<file path="src/rtl/prim_pkg.sv">
// Shared primitive helpers: pointer and occupancy-counter widths derived from an entry count.
package prim_pkg;

    // Index width for a ring of `depth` entries; a single-entry ring still needs one bit.
    function automatic int ptr_width(input int depth);
        return (depth > 1) ? $clog2(depth) : 1;
    endfunction

    // Width able to hold every occupancy value 0..depth inclusive.
    function automatic int count_width(input int depth);
        return $clog2(depth + 1);
    endfunction

endpackage

</file>
<file path="src/rtl/ring_ptr.sv">
// Modulo-DEPTH ring pointer with synchronous clear and increment.
module ring_ptr
    import prim_pkg::*;
#(
    parameter int DEPTH = 2
) (
    input  logic                        clk,
    input  logic                        reset_n,
    input  logic                        clr,
    input  logic                        inc,
    output logic [ptr_width(DEPTH)-1:0] ptr
);

    localparam int            PW   = ptr_width(DEPTH);
    localparam logic [PW-1:0] LAST = PW'(DEPTH - 1);

    // NOTE: sequential state uses <= so every flop samples pre-edge values, independent of block order.
    always_ff @(posedge clk or negedge reset_n) begin
        if (!reset_n) begin
            ptr <= '0;
        end else if (clr) begin
            ptr <= '0;
        end else if (inc) begin
            ptr <= (ptr == LAST) ? '0 : ptr + PW'(1);
        end
    end

endmodule

</file>
<file path="src/rtl/elastic_buffer.sv">
// Valid/ready elastic buffer (DEPTH=2 is a full-throughput skid buffer) with stall and flush.
// Optional macro ELASTIC_BUFFER_ZERO_ON_INVALID_EN forces d_o to zero whenever val_o is low.
module elastic_buffer
    import prim_pkg::*;
#(
    parameter int WIDTH = 32,
    parameter int DEPTH = 2
) (
    input  logic                          clk,
    input  logic                          reset_n,
    input  logic                          stall_i,
    input  logic                          flush_i,
    output logic                          rdy_o,
    input  logic                          val_i,
    input  logic [WIDTH-1:0]              d_i,
    input  logic                          rdy_i,
    output logic                          val_o,
    output logic [WIDTH-1:0]              d_o,
    output logic [count_width(DEPTH)-1:0] count_o
);

    localparam int            PW       = ptr_width(DEPTH);
    localparam int            CW       = count_width(DEPTH);
    localparam logic [CW-1:0] FULL_CNT = CW'(DEPTH);

    logic [WIDTH-1:0] mem [DEPTH];
    logic [PW-1:0]    wr_ptr;
    logic [PW-1:0]    rd_ptr;
    logic [CW-1:0]    count;
    logic             full;
    logic             empty;
    logic             push;
    logic             pop;

    // Occupancy alone decides full/empty, so ready never depends on rdy_i or val_i.
    assign full  = (count == FULL_CNT);
    assign empty = (count == '0);
    assign rdy_o = !full && !stall_i;
    assign val_o = !empty && !stall_i;
    assign push  = val_i && rdy_o;
    assign pop   = val_o && rdy_i;

    ring_ptr #(.DEPTH(DEPTH)) u_wr_ptr (
        .clk     (clk),
        .reset_n (reset_n),
        .clr     (flush_i),
        .inc     (push),
        .ptr     (wr_ptr)
    );

    ring_ptr #(.DEPTH(DEPTH)) u_rd_ptr (
        .clk     (clk),
        .reset_n (reset_n),
        .clr     (flush_i),
        .inc     (pop),
        .ptr     (rd_ptr)
    );

    always_ff @(posedge clk or negedge reset_n) begin
        if (!reset_n) begin
            count <= '0;
        end else if (flush_i) begin
            count <= '0;
        end else if (push && !pop) begin
            count <= count + CW'(1);
        end else if (pop && !push) begin
            count <= count - CW'(1);
        end
    end

    // NOTE: payload storage has no reset; occupancy already marks stale entries invalid.
    always_ff @(posedge clk) begin
        if (push) begin
            mem[wr_ptr] <= d_i;
        end
    end

    assign count_o = count;

`ifdef ELASTIC_BUFFER_ZERO_ON_INVALID_EN
    assign d_o = val_o ? mem[rd_ptr] : '0;
`else
    assign d_o = mem[rd_ptr];
`endif

endmodule
</file>
<file path="config.mk">
export PLATFORM = asap7
export DESIGN_NAME = elastic_buffer
export DESIGN_NICKNAME = d
export VERILOG_FILES = /design/src/rtl/prim_pkg.sv /design/src/rtl/ring_ptr.sv /design/src/rtl/elastic_buffer.sv
export SDC_FILE = /design/constraint.sdc
export NUM_CORES = 1
export LEC_CHECK = 0
export BUFFER_PORTS_ARGS = -buffer_cell BUFx2_ASAP7_75t_R
export CORE_MARGIN = 1
export CORE_UTILIZATION = 35
export CORNER = WC
export CTS_CLUSTER_DIAMETER = 5
export DETAILED_ROUTE_END_ITERATION = 7
export GPL_TIMING_DRIVEN = 0
export HOLD_SLACK_MARGIN = 10.0
export PLACE_DENSITY = 0.65
export SLEW_MARGIN = 5
export SYNTH_ARGS = -nofsm -noshare
export SYNTH_HDL_FRONTEND = slang
export SYNTH_SLANG_ARGS = --single-unit
</file>
<file path="constraint.sdc">
# times in ps, capacitances in fF
create_clock -name clk -period 550 [get_ports clk]
set_clock_uncertainty 15 [all_clocks]
set_input_delay 110 -clock clk [delete_from_list [all_inputs] [get_ports clk]]
set_output_delay 110 -clock clk [all_outputs]
set_load 2 [all_outputs]
</file>
After elaboration in Yosys (flattened, before gate mapping). Memories as Yosys holds them, arrays and structs flattened. Index checks and enable logic that the tools add are counted.

Bits of input ports: 38. Register bits after elaboration: 4. RAM bits: 64. Output and inout port bits: 36. Word-level logic and storage cells: 35. Memories: 1.

Memory list: mem (words 2, width 32, rd ports 1, clocked after memory_dff 0, write ports 1, RTL line elastic_buffer.sv:26) `logic [WIDTH-1:0] mem [DEPTH];`.

Mux-type cells: 11. Add/subtract/negate cells: 4. Eq/ne operators: 1. Reductions and logical operators: 15.

Operators with widths (count): $mux 1 (8); $logic_and 1x1->1 (6); $mux 2 (3); $logic_not 1->1 (5); $reduce_bool 2->1 (2); $reduce_bool 3->1 (1); $add 1x1->1 const B (2); $add 2x1->2 const B (1); $eq 2x2->1 const B (1); $logic_not 2->1 (1); $sub 2x1->2 const B (1).

Longest topological paths before layout. Gate-level depths: netlist (run 1).

Depth after elaboration: 9. Depth in mapped cells: 6. Depth with buffers taken out: 4.

By module. A second synthesis (run 1) with hierarchy kept.

Cell total of the unflattened synthesis: 353. Area total of the unflattened synthesis: 45.796 sq um.

By module, submodules not included: elastic_buffer (times used 1, area an instance 44.221 sq um, cells an instance 343, seq. area each 19.421 sq um); ring_ptr (times used 2, area an instance 0.787 sq um, cells an instance 5, seq. area each 0.379 sq um).

Least setup slack after synthesis (run 1). No wires, ideal clock.

Path type: reg2out. From: register u_rd_ptr.ptr. To: output d_o[18]. Cell stages (with the launch flop): 5. Path buffers: 2. Setup slack: 149.7 ps. Arrival time: 275.3 ps. Data required time: 425.0 ps. Cell sequence: DFFASRHQNx1 > BUFx2 > BUFx2 > NAND2x1 > OA21x2.

Cells in the longest elaborated chain, start to end: 1.

RTL lines: start: declaration (RTL line ring_ptr.sv:11) `output logic [ptr_width(DEPTH)-1:0] ptr`; start signal: assignment (RTL line ring_ptr.sv:24) `ptr <= (ptr == LAST) ? '0 : ptr + PW'(1);`; $mem_v2 2x32; end: declaration (RTL line elastic_buffer.sv:18) `output logic [WIDTH-1:0] d_o,`.

No other way between the ends.

Worst setup path after layout (run 1).
From: register u_rd_ptr.ptr. To: output d_o[30].

The elaborated chain is that of the path after synthesis.

==> out/metrics.yaml, run 1 <==
grt_pass1_vias: 3400
syn_area_um2: 46.6
drv_cap: 0
rsz0062_at_grt: "no"
worst_slew_pin_slew_ps: 92.6
portBuffers: 73
synth_async_sr_flop_share: 0.0588
synth_top_area_frac: 0.400
synth_warnings: 1
die_h_um: 13.5
worstSkewPairLatency_ps: 91
drt_iter0_drc: 71
fillers: 700
path_clk_slew_ps: 34
totalPowerFinal_uw: 353
start_util: 0.357
tns_ps: 0
yosysMostFrequentCell: "INVx1"
fin_hold_ws_ps: 33.0
peakVddDrop_v: 0.00165
avgSynthCellArea_um2: 0.122
rrSetupSlack_ps: 150
cts_max_level: 3
fin_crit_sh: 0.947
setup_viol: 0
yosys-top-cells-area: "DFFHQNx1, AND3x1, AO21x2, OA21x2, AO21x1"
final_cell_area_um2: 56.6
routabilityCongestion: 0.531
hold_path_class: "input pin to register"
syn_to_final_growth_pct: 21.5
cp.arrival_ps: 396
cts_root_buf: "BUFx4"
drt_wl_total_um: 1010
nets: 510
required_ps: 425
syn_inst: 382
grt_pass1_wl_um: 1600
cp_slowest_cell: "DFFASRHQNx1"
maxSlewViolCount: 0
ys_seq_area_frac: 0.433
cts.sinks: 68
cts_made_buffers: 9
critPathLaunchType: "register"
yosysTopAreaCell: "DFFHQNx1"
ios: 74
die_x_um: 13.5
die_area_um2: 183
synth_common_cells: "INVx1, AND3x1, DFFHQNx1"
rows: 42
status: "completed"
fmaxAchievable_ghz: 1.92
drtAntennaViolNets: 0
clk_path_buf_depth: 2
viasPerCell: 6.06
synthFlopType: "DFFHQNx1"
wire_per_inst_um: 1.81
worstPathMaxFanout: 10
worstSetupEndpointType: "primary output"
first_pass_iters: 4
drc: 0
track_usage: 0.0705
grt_max_degree: 12
core-area_um2: 130
drive_gt1_frac: 0.413
finalHoldViolations: 0
critical_path_class: "register to primary output"
vias: 3397
place_area_um2: 54.5
power_density_mw_per_mm2: 6240
slew_headroom: 0.710
netlist-cell-type-count: 23
antenna_cells: 0
worstPathCellList: "BUFx3 -> BUFx3 -> NAND2x1 -> OA21x2 -> BUFx2"
cts_tree: "built"
postSynthRegisterBits: 68
cpPeakStageDelay_ps: 102
cp_common_cell: "BUFx3"
leakage_nw: 682
gr-total-overflow: 0
place_hpwl_um: 729
period_minus_slack_ps: 521
==> repair_timing <==
action                                  in CTS  in global routing
cloned                                       0                  0
setup buffers                                0                  0
hold buffers                                 2                  1
endpoints found under the setup margin       4                 11
hold endpoints to repair                     5                  2
resized for setup                            1                  1
==> logic make-up (layout without fill, tap and decap cells) <==
| group | Yosys count | after routing | share of synthesized area |
|---|---|---|---|
| AND/OR/NAND/NOR | 105 | 105 | 0.199 |
| AO/OA/AOI/OAI | 109 | 109 | 0.230 |
| buffers and inverters | 99 | 191 | 0.138 |
| other | 1 | 4 | 0.000938 |
| flip-flops | 68 | 68 | 0.433 |
==> per-stage QoR <==
stage                util  instances  worst slack [ps]
floorplan               -        385               150
global placement    0.418        542               101
detailed placement  0.418        542               103
CTS                 0.434        560              13.4
global route        0.434        561              9.26
finish              0.434        561              29.3
==> worst max-delay path, delay by kind of cell, from the launching register on <==
| kind | cells | cell delay [ps] |
|---|---|---|
| AOI/OAI and AO/OA | 1 | 34 |
| and+or+nand+nor | 1 | 28 |
| DFF | 1 | 102 |
| buffers and inverters | 3 | 139 |
==> routing by layer <==
| layer | routed length [um] | share of wire | up-vias | GRT usage |
|---|---|---|---|---|
| M7 | 0 | 0 | - | 0 |
| M6 | 0 | 0 | 0 | 0 |
| M5 | 51 | 0.050 | 0 | 0.0319 |
| M4 | 80 | 0.079 | 49 | 0.0265 |
| M3 | 454 | 0.45 | 175 | 0.132 |
| M2 | 427 | 0.42 | 1769 | 0.157 |
| M1 | - | - | 1404 | - |
==> flip-flops by register name (all words and copies together) (netlist names) <==
register      cells
count_o           2
u_wr_ptr.ptr      1
u_rd_ptr.ptr      1
mem              64
==> layout by cell type, fill, tap and decap left out, types with 2 or more instances in the layout <==
master / n
BUFx3: 5
INVx3: 2
BUFx4: 9
AOI21x1: 2
DFFASRHQNx1: 4
TIEHIx1: 4
AND3x1: 66
DFFHQNx1: 64
OA21x2: 34
INVx1: 68
AND2x2: 2
BUFx12f: 5
BUFx2: 93
NAND2x1: 33
BUFx6f: 3
OAI21x1: 2
BUFx10: 3
AO21x1: 35
OA211x2: 2
AO21x2: 34
==> worst paths after layout <==
check | from | to | depth (start not counted)
worst min register to register | mem[1][25]$_DFFE_PP_ | mem[1][25]$_DFFE_PP_ | 2
min in group asynchronous | reset_n | count_o[0]$_DFFE_PN0P_ | 3
worst max register to register | count_o[0]$_DFFE_PN0P_ | mem[1][29]$_DFFE_PP_ | 5
worst max-delay path | u_rd_ptr.ptr$_DFFE_PN0P_ | d_o[30] | 5
max in group asynchronous | reset_n | u_wr_ptr.ptr$_DFFE_PN0P_ | 3
worst min-delay path | flush_i | count_o[1]$_DFFE_PN0P_ | 3
==> power breakdown <==
part / switching, mW / internal (mW)
sequential: 0.0108 / 0.154
clock: 0.0405 / 0.0459
combinational: 0.0460 / 0.0559
total: 0.0972 / 0.256
==> final cells by class <==
type	instances	area, um^2	share of cell area
tie cells	4	0.175	0.00309
clock inverters	2	0.146	0.00257
repair buffers	76	5.54	0.0978
well taps	84	2.45	0.0432
inverters	70	3.12	0.0551
multi-input cells	214	20.0	0.352
flip-flops and latches	68	20.2	0.356
clock buffers	14	1.72	0.0304
plain buffers	29	3.35	0.0592
No activity file was read; power rests on OpenSTA's default activity.
==> run 2, diff against run 1 <==
clock period = 500 ps   (was 550 ps; I/O delays follow)
==> out/metrics.yaml, run 2 (synthesized netlist as in run 1, its figures left out) <==
slew_headroom: 0.723
drv_cap: 0
wl_m3_um: 462
min-delay-start: "flush_i"
gr-total-overflow: 0
cts_max_level: 3
period_minus_slack_ps: 486
routed-wl-m4_um: 80
viasPerCell: 6.03
grt_pass1_vias: 3401
cts_tree: "built"
wirelength_m2_um: 424
worst_slew_pin_slew_ps: 88.6
required_ps: 385
start_util: 0.357
final_cell_mix: "BUFx2, INVx1, AND3x1"
rows: 42
worstSkewPairLatency_ps: 91
leakage_nw: 695
setup_viol: 0
worstSetupEndpointType: "primary output"
syn_to_final_growth_pct: 22.6
ios: 74
drtAntennaViolNets: 0
r2r-start: "count_o[0]$_DFFE_PN0P_"
portBuffers: 73
regMostFlops: "mem"
grt_pass1_wl_um: 1600
routabilityCongestion: 0.531
drt_iter0_drc: 72
fin_hold_ws_ps: 22.7
rsz0062_at_grt: "yes"
power_density_mw_per_mm2: 6810
hold_path_class: "input pin to register"
cp-startpoint: "u_rd_ptr.ptr$_DFFE_PN0P_"
antenna_cells: 0
final_common_cell: "BUFx2"
first_pass_iters: 4
cp.arrival_ps: 371
grt_max_degree: 12
drt_wl_total_um: 1020
track_usage: 0.0706
largest_reg_flops: 64
maxSlewViolCount: 0
cts.sinks: 68
core-area_um2: 130
clk_path_buf_depth: 2
die_area_um2: 183
final_cell_area_um2: 57.2
nets: 515
die_x_um: 13.5
finalHoldViolations: 0
worstPathMaxFanout: 10
drive_gt1_frac: 0.419
fmaxAchievable_ghz: 2.06
critPathLaunchType: "register"
path_clk_slew_ps: 34
cts_made_buffers: 9
place_hpwl_um: 729
peakVddDrop_v: 0.00181
status: "completed"
critical_path_class: "register to primary output"
die_h_um: 13.5
vias: 3415
wire_per_inst_um: 1.80
place_area_um2: 54.5
cts_root_buf: "BUFx4"
fin_crit_sh: 0.973
drc: 0
run 2: cell count changes in the layout (fill, tap and decap cells not counted), sizes merged:
cell / change
BUF: +5
run 2: report_power, final:
| group | switching (mW) | total [mW] | internal, mW |
|---|---|---|---|
| registers | 0.0119 | 0.181 | 0.169 |
| clock network | 0.0446 | 0.0951 | 0.0505 |
| logic | 0.0507 | 0.113 | 0.0621 |
| total | 0.107 | 0.390 | 0.282 |
run 2: area by class of cell:
| type | count | area, um^2 |
|---|---|---|
| fillers | 701 | 73.3 |
| flip-flops and latches | 68 | 20.2 |
| multi-input cells | 214 | 20.0 |
| repair buffers | 81 | 5.90 |
| plain buffers | 29 | 3.51 |
| inverters | 70 | 3.12 |
| well taps | 84 | 2.45 |
| clock buffers | 14 | 1.72 |
| tie cells | 4 | 0.175 |
| clock inverters | 2 | 0.146 |
run 2: layer usage:
metal / part of all wire / up-vias / global-route usage
M3: 0.45 / 184 / 0.132
M1: - / 1414 / -
M6: 0 / 0 / 0
M5: 0.050 / 0 / 0.0319
M7: 0 / - / 0
M4: 0.079 / 51 / 0.0265
M2: 0.42 / 1766 / 0.157
run 2: what timing repair did:
item	CTS	global route
setup buffers	0	5
endpoints found under the setup margin	30	23
hold buffers	3	0
gates resized for setup	6	3
hold endpoints to repair	5	0
run 2: critical path, cell delays in order, from the launching register on:
cell         delay, ps
DFFASRHQNx1        108
BUFx6f              44
BUFx2               49
OA21x2              44
BUFx2               34
run 2: per-stage QoR:
| stage | power (mW) | std cells | utilization | setup TNS, ps | setup slack, ps |
|---|---|---|---|---|---|
| 2_1_floorplan | 0.270 | 385 | - | 0 | 110 |
| 3_3_place_gp | 0.297 | 542 | 0.418 | 0 | 60.7 |
| 3_5_place_dp | 0.298 | 542 | 0.418 | 0 | 62.7 |
| 4_1_cts | 0.391 | 561 | 0.435 | 0 | 1.72 |
| 5_1_grt | 0.403 | 566 | 0.438 | -1.31 | -1.31 |
| 6_report | 0.390 | 566 | 0.438 | 0 | 13.7 |
run 2: final timing paths:
kind | end | slack [ps] | depth (start not counted)
setup / recovery | d_o[14] | 14 | 4
hold / removal | count_o[1]$_DFFE_PN0P_ | 23 | 3
setup reg to reg | mem[1][2]$_DFFE_PP_ | 100 | 5
hold reg to reg | mem[1][25]$_DFFE_PP_ | 82 | 2
max in group asynchronous | u_wr_ptr.ptr$_DFFE_PN0P_ | 422 | 3
min in group asynchronous | count_o[1]$_DFFE_PN0P_ | 27 | 3
==> run 3, diff against run 2 <==
ABC_AREA = 1   (was default)
==> out/metrics.yaml, run 3 <==
status: "completed"
cts.sinks: 68
worstSetupEndpointType: "primary output"
avgSynthCellArea_um2: 0.139
cts_root_buf: "BUFx4"
antenna_cells: 0
yosysTopAreaCell: "DFFHQNx1"
synth_warnings: 1
place_area_um2: 52.0
use_m2: 0.149
syn_area_um2: 44.1
final_cell_mix: "BUFx2, NOR2x1, AO21x1"
grt_pass1_vias: 3000
finalHoldViolations: 0
routabilityCongestion: 0.525
worstPathMaxFanout: 10
yosysMostFrequentCell: "NOR2x1"
finish.utilization: 0.442
cts_made_buffers: 9
final_cells: 498
viasPerCell: 5.95
setup_viol: 0
fmaxAchievable_ghz: 2.07
yosys-top-cells-area: "DFFHQNx1, NOR2x1, AO21x1, AOI21x1, AND2x2"
ys_seq_area_frac: 0.457
drtAntennaViolNets: 0
track_usage: 0.0654
cp.arrival_ps: 367
die_x_um: 13.2
fillers: 669
hold_path_class: "input pin to register"
worst_slack_ps: 17.7
power_density_mw_per_mm2: 10900
drive_gt1_frac: 0.375
use_m4: 0.0232
drt_iter0_drc: 25
path_clk_slew_ps: 32
gr-max-usage-layer: "M2"
drv_cap: 0
syn_to_final_growth_pct: 23.8
synth_async_sr_flop_share: 0.0588
largest_reg_flops: 64
peakVddDrop_v: 0.00454
die_h_um: 13.2
nets: 450
maxSlewViolCount: 0
period_minus_slack_ps: 482
gr-total-overflow: 0
slew_headroom: 0.686
ios: 74
critical_path_class: "register to primary output"
dp.cells: 476
leakage_nw: 633
postSynthRegisterBits: 68
worstSkewPairLatency_ps: 89
worst_slew_pin_slew_ps: 101
grt_pass1_wl_um: 1430
clk_path_buf_depth: 2
tns_ps: 0
cts_max_level: 3
place_hpwl_um: 646
final_cell_area_um2: 54.7
vias: 2962
totalPowerFinal_uw: 598
first_pass_iters: 3
drt_wl_total_um: 895
netlist-cell-type-count: 22
synthFlopType: "DFFHQNx1"
drc: 0
die_area_um2: 175
fin_hold_ws_ps: 26.9
critPathLaunchType: "register"
final_common_cell: "BUFx2"
portBuffers: 73
grt_max_degree: 11
pre_cts_ws_ps: 23.3
synth_common_cells: "NOR2x1, AO21x1, DFFHQNx1"
core-area_um2: 124
synth_top_area_frac: 0.423
cts_tree: "built"
wire_per_inst_um: 1.80
m3_usage: 0.118
syn_inst: 318
rows: 41
required_ps: 385
fin_crit_sh: 0.965
start_util: 0.357
regMostFlops: "mem"
rsz0062_at_grt: "yes"
==> run 3: changes by cell type in the layout (fill, tap and decap cells not counted), moves of 29 or more <==
cell / previous run / this run
AND2x2: 2 / 32
AO21x2: 34 / 0
AOI21x1: 2 / 35
AND3x1: 66 / 0
AO21x1: 35 / 65
NAND2x1: 33 / 4
NOR2x1: 1 / 68
INVx1: 68 / 7
OA21x2: 34 / 2
==> run 3: timing repair <==
action                                 4_1_cts  5_1_grt
endpoints found under the hold margin        4        0
gates resized for setup                      7       16
hold buffers                                 2        0
setup endpoints to repair                   32       32
setup buffers                                2        3
==> run 3: layout make-up <==
class	count	area, um^2	area share
Sequential cell	68	20.2	0.369
Tap cell	82	2.39	0.0437
Clock buffer	14	1.46	0.0267
Inverter	9	0.510	0.00933
Buffer	21	3.03	0.0555
Multi-Input combinational cell	219	20.9	0.382
Tie cell	4	0.175	0.00320
Timing Repair Buffer	80	5.99	0.110
Clock inverter	1	0.0729	0.00133
==> run 3: cells by family after synthesis <==
group | after synthesis | synth area share
flip-flops | 68 | 0.457
AND/OR/NAND/NOR | 109 | 0.223
AO/OA/AOI/OAI | 109 | 0.246
XOR/XNOR | 1 | 0.00363
other | 1 | 0.000991
buffers and inverters | 30 | 0.0694
==> run 3: path summary, 6_finish.rpt <==
path | startpoint | end | slack (ps) | depth (start not counted)
max | u_rd_ptr.ptr$_DFFE_PN0P_ | d_o[2] | 18 | 5
min | d_i[28] | mem[1][28]$_DFFE_PP_ | 27 | 2
max reg2reg | count_o[1]$_DFFE_PN0P_ | mem[0][17]$_DFFE_PP_ | 75 | 8
min reg2reg | mem[0][31]$_DFFE_PP_ | mem[0][31]$_DFFE_PP_ | 88 | 2
max in group asynchronous | reset_n | count_o[0]$_DFFE_PN0P_ | 421 | 3
min in group asynchronous | reset_n | count_o[1]$_DFFE_PN0P_ | 30 | 3
==> run 3: per-layer routing <==
metal | vias to the layer above | wire length [um]
M7 | - | 0
M6 | 0 | 0
M5 | 0 | 46
M4 | 48 | 68
M3 | 135 | 407
M2 | 1558 | 373
M1 | 1221 | -
==> run 3: where the power goes <==
| part | switching (mW) | internal, mW |
|---|---|---|
| sequential | 0.0415 | 0.229 |
| clock | 0.0409 | 0.0398 |
| combinational | 0.107 | 0.138 |
| total | 0.190 | 0.407 |
==> run 3: worst max-delay path, cell delays in order (launching register included) <==
cell	delay, ps
DFFASRHQNx1	109
BUFx6f	45
BUFx6f	34
AND2x2	33
AOI21x1	21
BUFx3	33
